===== src/rtl/pc_sequencer.sv =====
// Multi-cycle fetch/execute controller for the PC datapath: fetches from ROM,
// decodes LEGv8 branches, resolves conditions on latched NZCV, counts retirements.
module pc_sequencer #(
   parameter int unsigned FETCH_WAIT = 1,
   parameter int unsigned CNT_WIDTH  = 32
) (
   input  logic                 clock,
   input  logic                 reset,
   input  logic [31:0]          instr,
   input  logic                 stall,
   input  logic [3:0]           flags_in,
   input  logic                 set_flags,
   input  logic                 reg_zero,
   input  logic [63:0]          reg_value,
   output logic [1:0]           PS,
   output logic [63:0]          target,
   output logic                 instr_valid,
   output logic                 link_write,
   output logic                 halted,
   output logic [CNT_WIDTH-1:0] retired_count,
   output logic [CNT_WIDTH-1:0] taken_count
);

   localparam int unsigned       WAIT_W    = 4;
   localparam logic [WAIT_W-1:0] WAIT_LAST = WAIT_W'(FETCH_WAIT - 1);

   localparam logic [1:0] PS_HOLD = 2'b00;
   localparam logic [1:0] PS_INC  = 2'b01;
   localparam logic [1:0] PS_LOAD = 2'b10;
   localparam logic [1:0] PS_REL  = 2'b11;

   typedef enum logic [1:0] {ST_INIT, ST_FETCH, ST_EXEC, ST_HALT} state_t;
   typedef enum logic [2:0] {OP_OTHER, OP_B, OP_BL, OP_CBZ, OP_CBNZ,
                             OP_BCOND, OP_BR, OP_HLT} op_t;

   state_t                state_q, state_d;
   logic [WAIT_W-1:0]     wait_q, wait_d;
   logic [31:0]           ir_q, ir_d;
   logic [3:0]            flags_q, flags_d;
   logic [CNT_WIDTH-1:0]  retired_q, retired_d;
   logic [CNT_WIDTH-1:0]  taken_q, taken_d;

   op_t         op;
   logic [63:0] imm26_tgt;
   logic [63:0] imm19_tgt;
   logic [1:0]  exec_ps;
   logic [63:0] exec_target;
   logic        exec_taken;
   logic        exec_link;
   logic        exec_halt;

   // Condition evaluation on {N,Z,C,V}; odd codes invert the even base test except AL.
   function automatic logic cond_pass(input logic [3:0] cond, input logic [3:0] nzcv);
      logic n, z, c, v, res;
      n = nzcv[3];
      z = nzcv[2];
      c = nzcv[1];
      v = nzcv[0];
      case (cond[3:1])
         3'd0:    res = z;
         3'd1:    res = c;
         3'd2:    res = n;
         3'd3:    res = v;
         3'd4:    res = c & ~z;
         3'd5:    res = (n == v);
         3'd6:    res = ~z & (n == v);
         default: res = 1'b1;
      endcase
      return (cond[0] && (cond != 4'hF)) ? ~res : res;
   endfunction

   // Opcode classification of the latched instruction.
   always_comb begin
      op = OP_OTHER;
      if (ir_q[31:26] == 6'b000101)
         op = OP_B;
      else if (ir_q[31:26] == 6'b100101)
         op = OP_BL;
      else if (ir_q[31:24] == 8'hB4)
         op = OP_CBZ;
      else if (ir_q[31:24] == 8'hB5)
         op = OP_CBNZ;
      else if (ir_q[31:24] == 8'h54)
         op = OP_BCOND;
      else if (ir_q[31:21] == 11'b11010110000)
         op = OP_BR;
      else if (ir_q[31:21] == 11'b11010100010)
         op = OP_HLT;
   end

   // The datapath adds the offset to PC+4, so one word is taken off the immediate.
   assign imm26_tgt = {{38{ir_q[25]}}, ir_q[25:0]} - 64'd1;
   assign imm19_tgt = {{45{ir_q[23]}}, ir_q[23:5]} - 64'd1;

   // Execute-cycle PC control for the decoded instruction.
   always_comb begin
      exec_ps     = PS_INC;
      exec_target = '0;
      exec_taken  = 1'b0;
      exec_link   = 1'b0;
      exec_halt   = 1'b0;
      case (op)
         OP_B, OP_BL: begin
            exec_ps     = PS_REL;
            exec_target = imm26_tgt;
            exec_taken  = 1'b1;
            exec_link   = (op == OP_BL);
         end
         OP_CBZ, OP_CBNZ, OP_BCOND: begin
            exec_target = imm19_tgt;
            if (op == OP_CBZ)
               exec_taken = reg_zero;
            else if (op == OP_CBNZ)
               exec_taken = ~reg_zero;
            else
               exec_taken = cond_pass(ir_q[3:0], flags_q);
            exec_ps = exec_taken ? PS_REL : PS_INC;
         end
         OP_BR: begin
            exec_ps     = PS_LOAD;
            exec_target = reg_value;
            exec_taken  = 1'b1;
         end
         OP_HLT: begin
            exec_ps   = PS_HOLD;
            exec_halt = 1'b1;
         end
         default: begin
            exec_ps     = PS_INC;
            exec_target = '0;
         end
      endcase
   end

   // Next-state and output logic.
   always_comb begin
      state_d     = state_q;
      wait_d      = wait_q;
      ir_d        = ir_q;
      flags_d     = flags_q;
      retired_d   = retired_q;
      taken_d     = taken_q;
      PS          = PS_HOLD;
      target      = '0;
      instr_valid = 1'b0;
      link_write  = 1'b0;
      halted      = 1'b0;

      case (state_q)
         ST_INIT: begin
            PS      = PS_LOAD;
            target  = '0;
            wait_d  = '0;
            state_d = ST_FETCH;
         end
         ST_FETCH: begin
            if (!stall) begin
               if (wait_q == WAIT_LAST) begin
                  ir_d    = instr;
                  wait_d  = '0;
                  state_d = ST_EXEC;
               end else begin
                  wait_d = wait_q + WAIT_W'(1);
               end
            end
         end
         ST_EXEC: begin
            target = exec_target;
            if (!stall) begin
               PS          = exec_ps;
               instr_valid = 1'b1;
               link_write  = exec_link;
               retired_d   = retired_q + CNT_WIDTH'(1);
               if (exec_taken)
                  taken_d = taken_q + CNT_WIDTH'(1);
               if (set_flags)
                  flags_d = flags_in;
               state_d = exec_halt ? ST_HALT : ST_FETCH;
            end
         end
         ST_HALT: begin
            halted = 1'b1;
         end
         default: begin
            state_d = ST_INIT;
         end
      endcase
   end

   // State register with synchronous reset.
   always_ff @(posedge clock) begin
      if (reset) begin
         state_q   <= ST_INIT;
         wait_q    <= '0;
         ir_q      <= '0;
         flags_q   <= '0;
         retired_q <= '0;
         taken_q   <= '0;
      end else begin
         state_q   <= state_d;
         wait_q    <= wait_d;
         ir_q      <= ir_d;
         flags_q   <= flags_d;
         retired_q <= retired_d;
         taken_q   <= taken_d;
      end
   end

   assign retired_count = retired_q;
   assign taken_count   = taken_q;

endmodule


===== config.mk =====
export PLATFORM = ihp-sg13g2
export DESIGN_NAME = pc_sequencer
export DESIGN_NICKNAME = d
export VERILOG_FILES = /design/src/rtl/pc_sequencer.sv
export SDC_FILE = /design/constraint.sdc
export NUM_CORES = 1
export LEC_CHECK = 0
export ABC_AREA = 1
export BUFFER_PORTS_ARGS = -buffer_cell sg13g2_buf_2
export CAP_MARGIN = 20
export CORE_AREA = 25 25 170 173
export CTS_CLUSTER_DIAMETER = 50
export DETAILED_ROUTE_END_ITERATION = 8
export DIE_AREA = 0 0 195 198
export HOLD_SLACK_MARGIN = 0.05
export PLACE_DENSITY = 0.88
export SETUP_SLACK_MARGIN = 0.02
export SLEW_MARGIN = 20
export SYNTH_ARGS = -nofsm -noshare
export SYNTH_HDL_FRONTEND = slang
export SYNTH_SLANG_ARGS = --single-unit

===== constraint.sdc =====
create_clock -name clock -period 5.91 [get_ports clock]
set_clock_uncertainty 0.15 [all_clocks]
set_input_delay 0.591 -clock clock [delete_from_list [all_inputs] [get_ports clock]]
set_output_delay 0.591 -clock clock [all_outputs]
set_load 0.01 [all_outputs]

==> results.yml, run 1 <==
run_status:
  outcome: "complete, but fails checks"
  violations: "fanout limit"
clocking:
  post_cts_resize_count: 0
  cts-htree-levels: 4
  clock_tree.root_cell: "sg13g2_buf_8"
  cts.reportedPaths.clkPinSlew_ps: 30
  cts_post_setup_buffers_inserted: 0
  tritoncts_clock_tree: "built"
  cts_inserted_buffers: 17
  cts_max_path_buffers: 2
  cts.hold.buffers_added: 0
  clock_sinks: 106
  insertion_delay_ps: 300
sta:
  tightest_slew_ps: 360
  setup-tns-final_ps: 0
  clock.fmax_mhz: 257
  layout_setup_ws_ps: 2020
  rsz_0062_raised_after_global_routing: "no"
  final_max_slew_violation_count: 0
  fin_worst_hold_slack_ps: 140
  setup_viol: 0
  drv_fanout: 1
  hold_violation_count_in_the_final_report: 0
  maxSlewHeadroom_pct: 85.7
  final.min_clock_period_ps: 3890
  final.period_utilization_pct: 65.8
worst_hold_path:
  worstHoldStart: "ir_q[27]"
  hold_path_class: "register to register"
critical_path:
  cp-endpoint: "target[46]"
  critPathArrivalTime_ps: 3150
  crit_path_end_kind: "output port"
  cp_data_required_time_ps: 5170
  timing.reg2reg.setup_slack_ps: 2670
  critical_path_class: "register to output port"
  rr_startpoint: "state_q[1]"
  path_max_fanout: 8
  critical_path.reg2reg.endpoint: "retired_count[31]"
  startpoint: "ir_q[6]"
  critPathLaunchType: "register"
  worst-r2r-cell-count: 15
placement:
  hpwlAfterDp_um: 26300
  dp.cells: 1260
  dpl_worst_slack_ps: 2380
  placedInstanceArea_sq_um: 14700
  gp_routability_congestion: 0.649
  count_of_input_and_output_buffers: 237
synthesis:
  synth_cell_types: 28
  synthesis.yosys.warnings: 1
  area_fraction_of_the_dominant_cell_type_after_synthesis_pct: 44.1
  post_synth_instance_area_sq_um: 11800
  synth_seq_cells: 106
  ys_top_cells_by_area: "sg13g2_dfrbpq_1 (44%), sg13g2_nor2_1 (10%), sg13g2_a21oi_1 (9.6%)"
  post-synth-top-area-cell: "sg13g2_dfrbpq_1"
  synth_cells: 905
  yosysSeqAreaShare_pct: 44.1
  syn_area_per_cell_sq_um: 13.0
finish:
  area.sequential_sq_um: 5190
  post-route-cell-area_sq_um: 15500
  antennaDiodeCount: 0
  layout.core_utilization_pct: 74.8
  area_taken_by_multi_input_logic_gates_sq_um: 5510
  num-nets-final: 1384
  area_growth_syn_to_layout_pct: 31.9
  drive_above_1_share_pct: 20.6
  stdcell_count: 1283
  fillers: 982
grt:
  vias_in_the_first_global_route: 6904
  grt_antenna_before_repair: 0
  grt_pass1_wl_um: 47100
  maximum_number_of_pins_on_one_net_before_global_route_repair: 17
  globalRouteTotalUtil_pct: 10.6
  globalRoute.totalOverflow: 0
floorplanning:
  fp.dieArea_sq_um: 38600
  die_h_um: 198
  num_tap_cells: 0
  die_w_um: 195
  io_pins: 238
  initial_utilization_pct: 56.7
  placeableCoreArea_sq_um: 20800
  core.rowCount: 38
drt:
  topRoutingLayerUsed: "Metal4"
  residual_drc: 0
  firstDrtPassIters: 4
  ant_nets: 0
  detail_route.wl_per_cell_um: 24.4
  dr_total_vias: 7151
  drt-vias-per-instance: 5.57
  metal3_wire_len_um: 13300
  wl_metal4_um: 1380
  wl_um: 31300
  drt_iter0_drc: 384
  detail_route.wirelength.metal2_um: 16700
pwr:
  leakage_power_nw: 413
  peakVddDrop_mv: 2.10
  finalPower_mw: 1.81
  power_density_nw_per_um2: 117
job:
  cap_viol_max_count: 0
-- flip-flops by register name, indices dropped and copies added, names as in the netlist --
register and flops:
ir_q 32, retired_count 32, taken_count 32, flags_q 4, wait_q 4, state_q 2
-- cell families (layout without fill, tap and decap cells) --
family,count (synthesis),in the layout,synth area share (%)
AOI/OAI and AO/OA,213,213,17.4
other,1,106,0.0616
and+or+nand+nor,395,395,27.5
DFF,106,106,44.1
xor gates and xnor gates,16,16,1.97
buffers and inverters,174,447,9.02
-- cell usage after synthesis --
cell type / count
sg13g2_nor2_1: 167
sg13g2_o21ai_1: 60
sg13g2_tiehi: 1
sg13g2_nand3_1: 15
sg13g2_a21oi_2: 1
sg13g2_nor3_1: 79
sg13g2_xnor2_1: 16
sg13g2_and3_1: 1
sg13g2_nand2_1: 77
sg13g2_nor2_2: 1
sg13g2_nand2_2: 1
sg13g2_nor4_1: 6
sg13g2_inv_4: 1
sg13g2_a22oi_1: 10
sg13g2_a21o_1: 4
sg13g2_buf_8: 1
sg13g2_nor3_2: 6
sg13g2_buf_1: 37
sg13g2_buf_4: 1
sg13g2_buf_2: 4
sg13g2_a21oi_1: 124
sg13g2_inv_1: 130
sg13g2_and2_1: 5
sg13g2_nor2b_1: 15
sg13g2_a221oi_1: 14
sg13g2_nand4_1: 17
sg13g2_dfrbpq_1: 106
sg13g2_nand2b_1: 5
-- critical path: stages (launching register included) --
cell and delay, ps:
sg13g2_dfrbpq_1 210, sg13g2_nor2_1 120, sg13g2_nand2_1 100, sg13g2_nor2_1 160, sg13g2_inv_1 80, sg13g2_nor2_1 110, sg13g2_inv_1 80, sg13g2_nor2_1 150
sg13g2_nand2_1 150, sg13g2_nor2_1 120, sg13g2_inv_1 70, sg13g2_nor2_1 60, sg13g2_inv_1 60, sg13g2_nor2_1 80, sg13g2_inv_1 60, sg13g2_nor2_1 60
sg13g2_inv_1 80, sg13g2_nor2_1 90, sg13g2_inv_1 80, sg13g2_a21oi_2 70, sg13g2_nand2b_1 150, sg13g2_buf_1 160, sg13g2_buf_1 150, sg13g2_buf_1 170
sg13g2_a21oi_1 60, sg13g2_nor2_1 70, sg13g2_buf_2 100
-- final cells by class --
cell class / count / share of cell area (%)
multi-input combinational: 624 / 35.5
sequential: 106 / 33.4
timing repair buffer: 293 / 16.5
tie: 106 / 4.95
clock buffer: 17 / 4.82
inverter: 131 / 4.63
clock inverter: 6 / 0.210
-- power breakdown --
part           switching, mW  internal, mW  total, mW
Combinational          0.120        0.0657      0.185
Sequential            0.0139          1.00       1.02
Clock                  0.204         0.408      0.613
-- worst min path at each step --
stage	slack, ps	endpoint	depth (start not counted)
2_1_floorplan	120	ir_q[27]	2
3_3_place_gp	130	ir_q[27]	2
3_5_place_dp	130	ir_q[27]	2
4_1_cts	140	ir_q[27]	2
5_1_grt	160	ir_q[27]	2
6_report	140	ir_q[27]	2
-- cell usage in the layout (no fill, tap or decap), types with 6 or more instances in the layout --
cell type        instances
sg13g2_o21ai_1          60
sg13g2_buf_1            56
sg13g2_a21oi_1         124
sg13g2_nor2b_1          15
sg13g2_nor3_1           79
sg13g2_nand4_1          17
sg13g2_nor2_1          167
sg13g2_dfrbpq_1        106
sg13g2_tiehi           106
sg13g2_a22oi_1          10
sg13g2_inv_1           136
sg13g2_nor4_1            6
sg13g2_xnor2_1          16
sg13g2_a221oi_1         14
sg13g2_nor3_2            6
sg13g2_nand3_1          15
sg13g2_nand2_1          77
sg13g2_buf_2           237
sg13g2_buf_16           16
-- metal layers --
layer   vias up  global-route usage [%]
Metal1     3715                       -
Metal2     3196                    27.6
Metal3      240                    15.7
Metal4        0                   0.515
Metal5        -                       0
No activity file was read; power rests on OpenSTA's default activity.
==> inputs of run 2 (changes only) <==
--- a/config.mk
+++ b/config.mk
@@ -8,12 +8,12 @@
 export ABC_AREA = 1
 export BUFFER_PORTS_ARGS = -buffer_cell sg13g2_buf_2
 export CAP_MARGIN = 20
-export CORE_AREA = 25 25 170 173
+export CORE_AREA = 25 25 176 179
 export CTS_CLUSTER_DIAMETER = 50
 export DETAILED_ROUTE_END_ITERATION = 8
-export DIE_AREA = 0 0 195 198
+export DIE_AREA = 0 0 201 204
 export HOLD_SLACK_MARGIN = 0.05
-export PLACE_DENSITY = 0.88
+export PLACE_DENSITY = 0.82
 export SETUP_SLACK_MARGIN = 0.02
 export SLEW_MARGIN = 20
 export SYNTH_ARGS = -nofsm -noshare
==> constraint.sdc (replaced) <==
create_clock -name clock -period 3.6 [get_ports clock]
set_clock_uncertainty 0.15 [all_clocks]
set_input_delay 0.36 -clock clock [delete_from_list [all_inputs] [get_ports clock]]
set_output_delay 0.36 -clock clock [all_outputs]
set_load 0.01 [all_outputs]
==> run 2 against run 1 <==
  * The flow still finishes with violations (fanout limit)
  * Non-clock buffer count is 7 higher
  * Sequential power is 64% higher
  * Critical endpoint is now target[31]
  * Core utilization is 6.1 points lower
  * Highest routed layer unchanged
  * Largest cell class unchanged
==> results.yml, run 2 (synthesis results as in run 1) <==
run_status:
  outcome: "complete, but fails checks"
  violations: "fanout limit"
pwr:
  leakage_power_nw: 523
  peakVddDrop_mv: 2.35
  power_density_nw_per_um2: 191
worst_hold_path:
  hold_path_class: "primary input to register"
  worst_hold_path.num_cells: 2
clocking:
  cts.reportedPaths.clkPinSlew_ps: 30
  clock_tree.root_cell: "sg13g2_buf_8"
  clock_sinks: 106
  cts.hold.buffers_added: 0
  cts_inserted_buffers: 17
  insertion_delay_ps: 300
  cts-htree-levels: 4
  tritoncts_clock_tree: "built"
  cts_max_path_buffers: 2
finish:
  mostFrequentLayoutCells: "sg13g2_buf_2 (238), sg13g2_nor2_1 (164), sg13g2_inv_1 (136)"
  num-nets-final: 1391
  area_taken_by_multi_input_logic_gates_sq_um: 5530
  stdcell_count: 1290
  layout_commonest_cell: "sg13g2_buf_2"
  fillers: 1178
  antennaDiodeCount: 0
  area.sequential_sq_um: 5190
  drive_above_1_share_pct: 21.0
  area_growth_syn_to_layout_pct: 32.6
critical_path:
  crit_path_end_kind: "output port"
  critPathArrivalTime_ps: 2700
  worst_path_largest_cell_delay_ps: 220
  critical_path_class: "register to output port"
  cp_data_required_time_ps: 3090
  worstPathBufferInverterCount: 11
  path_delay_family: "simple AND/OR/NAND/NOR gates"
  cp.depth: 26
  worst-r2r-cell-count: 17
  critPathLaunchType: "register"
  critPathSlowestCell: "sg13g2_dfrbpq_1"
  path_max_fanout: 8
placement:
  dp.cells: 1266
  hpwlAfterDp_um: 26500
  count_of_input_and_output_buffers: 237
  gp_routability_congestion: 0.635
sta:
  setup-tns-final_ps: 0
  setup_viol: 0
  final.min_clock_period_ps: 3210
  final_max_slew_violation_count: 0
  drv_fanout: 1
  tightest_slew_ps: 345
  clock.fmax_mhz: 311
  rsz_0062_raised_after_global_routing: "no"
  maxSlewHeadroom_pct: 86.2
  final.period_utilization_pct: 89.3
  hold_violation_count_in_the_final_report: 0
drt:
  dr_total_vias: 7008
  detail_route.wl_per_cell_um: 24.4
  wl_um: 31400
  drt_iter0_drc: 390
  drt-vias-per-instance: 5.43
  residual_drc: 0
  firstDrtPassIters: 5
  ant_nets: 0
floorplanning:
  fp.dieArea_sq_um: 41000
  initial_utilization_pct: 51.8
  placeableCoreArea_sq_um: 22700
  die_w_um: 201
  io_pins: 238
  num_tap_cells: 0
  core.rowCount: 40
  die_h_um: 204
job:
  cap_viol_max_count: 0
grt:
  grt_antenna_before_repair: 0
  globalRouteTotalUtil_pct: 10.0
  globalRoute.totalOverflow: 0
  vias_in_the_first_global_route: 6830
  maximum_number_of_pins_on_one_net_before_global_route_repair: 17
  grt_pass1_wl_um: 47000
## run 2: cell types whose count changed in the layout (fill, tap and decap cells not counted), sizes merged
cell	before	now
buf	310	317
## run 2: timing repair
action	in CTS	in global routing
gates resized for setup	0	8
setup endpoints to repair	0	45
setup buffers	0	1
## run 2: where the power goes
group / internal, mW / switching (mW)
logic: 0.112 / 0.201
registers: 1.64 / 0.0231
clock network: 0.670 / 0.332
## run 2: metrics by stage
| stage | hold WS, ps | power (mW) | worst slack [ps] | area (sq um) | utilization, % |
|---|---|---|---|---|---|
| 2_1_floorplan | 117 | 1.88 | 878 | 12500 | - |
| 3_3_place_gp | 128 | 1.97 | 566 | 14800 | 65.1 |
| 3_5_place_dp | 130 | 1.98 | 423 | 14800 | 65.1 |
| 4_1_cts | 74.3 | 2.99 | 77.8 | 15600 | 68.6 |
| 5_1_grt | 76.5 | 3.08 | 20.0 | 15600 | 68.7 |
| 6_report | 97.8 | 2.98 | 387 | 15600 | 68.7 |
## run 2: final cells by class
type,count,area share (%)
Clock buffer,17,4.80
Clock inverter,6,0.209
Inverter,131,4.60
Multi-Input combinational cell,624,35.4
Sequential cell,106,33.3
Tie cell,106,4.93
Timing Repair Buffer,300,16.8
## run 2: per-layer routing
metal	vias to the layer above	GRT usage [%]	wire (um)
Metal4	0	0.192	1170
Metal1	3738	-	-
Metal5	-	0	0
Metal2	3068	25.9	16800
Metal3	202	15.2	13500
## run 2: final timing paths
check	startpoint	end	slack [ps]
setup / recovery	ir_q[6]	target[31]	390
hold / removal	reset	taken_count[3]	100
setup reg to reg	ir_q[26]	taken_count[30]	760
hold reg to reg	ir_q[27]	ir_q[27]	140
==> inputs of run 3 (changes only) <==
--- a/config.mk
+++ b/config.mk
@@ -13,9 +13,8 @@
 export DETAILED_ROUTE_END_ITERATION = 8
 export DIE_AREA = 0 0 201 204
 export HOLD_SLACK_MARGIN = 0.05
-export PLACE_DENSITY = 0.82
+export PLACE_DENSITY = 0.93
 export SETUP_SLACK_MARGIN = 0.02
-export SLEW_MARGIN = 20
 export SYNTH_ARGS = -nofsm -noshare
 export SYNTH_HDL_FRONTEND = slang
 export SYNTH_SLANG_ARGS = --single-unit
==> constraint.sdc (replaced) <==
create_clock -name clock -period 3.65 [get_ports clock]
set_clock_uncertainty 0.15 [all_clocks]
set_input_delay 0.365 -clock clock [delete_from_list [all_inputs] [get_ports clock]]
set_output_delay 0.365 -clock clock [all_outputs]
set_load 0.01 [all_outputs]
==> run 3 against run 2 <==
  * The run still ends with fanout limit unresolved
  * Global-route usage decreased by 0.35 points
  * Register-to-register slack barely moved
  * Setup slack got worse by 31 ps
  * Hold slack better by 1.2 ps
  * Sequential share of layout area increased by 0.074 points
  * Critical path type unchanged
  * Largest power group unchanged
==> results.yml, run 3 (synthesis results as in run 1) <==
sta:
  hold_violation_count_in_the_final_report: 0
  clock.fmax_mhz: 304
  rsz_0062_raised_after_global_routing: "no"
  final.period_utilization_pct: 90.3
  setup-tns-final_ps: 0
  maxSlewHeadroom_pct: 87.1
  setup_viol: 0
  drv_fanout: 1
  final.min_clock_period_ps: 3290
  final_max_slew_violation_count: 0
  tightest_slew_ps: 324
  layout_setup_ws_ps: 355
floorplanning:
  die_w_um: 201
  io_pins: 238
  initial_utilization_pct: 51.8
  die_h_um: 204
  placeableCoreArea_sq_um: 22700
  core.rowCount: 40
  fp.dieArea_sq_um: 41000
  num_tap_cells: 0
drt:
  firstDrtPassIters: 5
  ant_nets: 0
  metal3_wire_len_um: 14000
  drt_iter0_drc: 460
  detail_route.wirelength.metal2_um: 15200
  wl_metal4_um: 1460
  detail_route.wl_per_cell_um: 23.9
  drt-vias-per-instance: 5.47
  dr_total_vias: 7024
  wl_um: 30700
  residual_drc: 0
critical_path:
  path_max_fanout: 8
  critPathLaunchType: "register"
  cp_data_required_time_ps: 3130
  crit_path_end_kind: "output port"
  critical_path_class: "register to output port"
  critPathArrivalTime_ps: 2780
pwr:
  power_density_nw_per_um2: 189
  combinationalPowerShare_pct: 10.4
  netSwitchingFraction_pct: 18.6
  clk_pwr_share_pct: 33.6
  switchingPower_uw: 546
  leakage_power_nw: 531
  peakVddDrop_mv: 11.2
  internal_power_mw: 2.39
  pwr-share-seq_pct: 56.0
clocking:
  clock_tree.root_cell: "sg13g2_buf_8"
  cts_max_path_buffers: 2
  cts.hold.buffers_added: 0
  insertion_delay_ps: 300
  cts-htree-levels: 4
  clock_sinks: 106
  cts_post_setup_buffers_inserted: 0
  cts.reportedPaths.clkPinSlew_ps: 30
  cts_inserted_buffers: 17
  tritoncts_clock_tree: "built"
grt:
  vias_in_the_first_global_route: 6730
  gr-usage-metal4_pct: 0.0640
  globalRouteTotalUtil_pct: 9.69
  global_route.usage.metal3_pct: 15.4
  grt_pass1_wl_um: 45800
  globalRoutemetal2Util_pct: 24.2
  grt_antenna_before_repair: 0
  maximum_number_of_pins_on_one_net_before_global_route_repair: 17
  grt-busiest-layer: "Metal2"
  globalRoute.totalOverflow: 0
finish:
  area_growth_syn_to_layout_pct: 32.3
  drive_above_1_share_pct: 21.2
  antennaDiodeCount: 0
  area_taken_by_multi_input_logic_gates_sq_um: 5540
  mostFrequentLayoutCells: "sg13g2_buf_2 (240), sg13g2_nor2_1 (164), sg13g2_inv_1 (136)"
  fillers: 1143
  num-nets-final: 1386
  post-route-cell-area_sq_um: 15600
  layout_commonest_cell: "sg13g2_buf_2"
  area.sequential_sq_um: 5190
placement:
  placedInstanceArea_sq_um: 14800
  hpwlAfterDp_um: 26000
  gp_routability_congestion: 0.617
  dpl_worst_slack_ps: 340
  count_of_input_and_output_buffers: 237
run_status:
  outcome: "complete, but fails checks"
  violations: "fanout limit"
job:
  cap_viol_max_count: 0
worst_hold_path:
  hold_path_class: "primary input to register"
## run 3: changes by cell type in the layout (fill, tap and decap cells not counted)
| cell | before | now |
|---|---|---|
| sg13g2_nand2b_1 | 5 | 4 |
| sg13g2_buf_2 | 238 | 240 |
| sg13g2_buf_1 | 61 | 55 |
| sg13g2_nand2b_2 | 0 | 1 |
| sg13g2_buf_4 | 1 | 0 |
## run 3: critical path, cell delays in order, from the launching register on
cell             delay [ps]
sg13g2_dfrbpq_1         220
sg13g2_nor2_2           100
sg13g2_nand2_2           80
sg13g2_nor2_2           100
sg13g2_inv_1             60
sg13g2_nor2_1           100
sg13g2_inv_1             90
sg13g2_nor2_2           120
sg13g2_nand2_2          100
sg13g2_nor2_1           110
sg13g2_inv_1             70
sg13g2_nor2_1            70
sg13g2_inv_1             60
sg13g2_nor2_1            60
sg13g2_inv_1             60
sg13g2_nor2_1            60
sg13g2_inv_1             80
sg13g2_nor2_1           110
sg13g2_inv_1            100
sg13g2_a21oi_2           80
sg13g2_nand2b_2         150
sg13g2_buf_2            110
sg13g2_buf_1            150
sg13g2_a21oi_1           60
sg13g2_nor2_1            70
sg13g2_buf_2            100
## run 3: area by class of cell
class / instances / share of cell area (%)
clock buffer: 17 / 4.81
sequential: 106 / 33.3
timing repair buffer: 295 / 16.5
clock inverter: 6 / 0.210
tie: 106 / 4.94
multi-input combinational: 624 / 35.5
inverter: 131 / 4.61
## run 3: worst paths after layout
check                         from                 to  depth (start not counted)  slack [ps]
setup / recovery           ir_q[6]         target[56]                         25         360
hold / removal               reset     taken_count[3]                          2         100
setup reg to reg  retired_count[0]  retired_count[31]                         15         760
hold reg to reg           ir_q[26]           ir_q[26]                          2         140
## run 3: per-stage QoR
| step | power [mW] | util (%) | hold WS (ps) | cells |
|---|---|---|---|---|
| 6_report | 2.94 | 68.6 | 99.0 | 1285 |
| 5_1_grt | 3.04 | 68.6 | 79.9 | 1285 |
| 4_1_cts | 2.95 | 68.5 | 83.0 | 1285 |
| 3_5_place_dp | 1.95 | 65.0 | 136 | 1262 |
| 3_3_place_gp | 1.94 | 65.0 | 130 | 1262 |
| 2_1_floorplan | 1.85 | - | 117 | 1010 |
## run 3: power groups by stage
stage | Sequential [mW] | Clock [mW] | Combinational (mW)
global route | 1.65 | 1.05 | 0.342
global placement | 1.66 | 0 | 0.286
finish | 1.64 | 0.988 | 0.305
floorplan | 1.65 | 0 | 0.202
CTS | 1.64 | 1.01 | 0.296
detailed placement | 1.66 | 0 | 0.295
## run 3: repair_timing
| action | CTS | global route |
|---|---|---|
| setup endpoints to repair | 8 | 46 |
| cloned | 0 | 0 |
| gates resized for setup | 1 | 7 |
## run 3: routing by layer
metal / vias to the layer above / share of wire (%)
Metal2: 3053 / 50
Metal3: 251 / 46
Metal5: - / 0
Metal4: 0 / 4.8
Metal1: 3720 / -
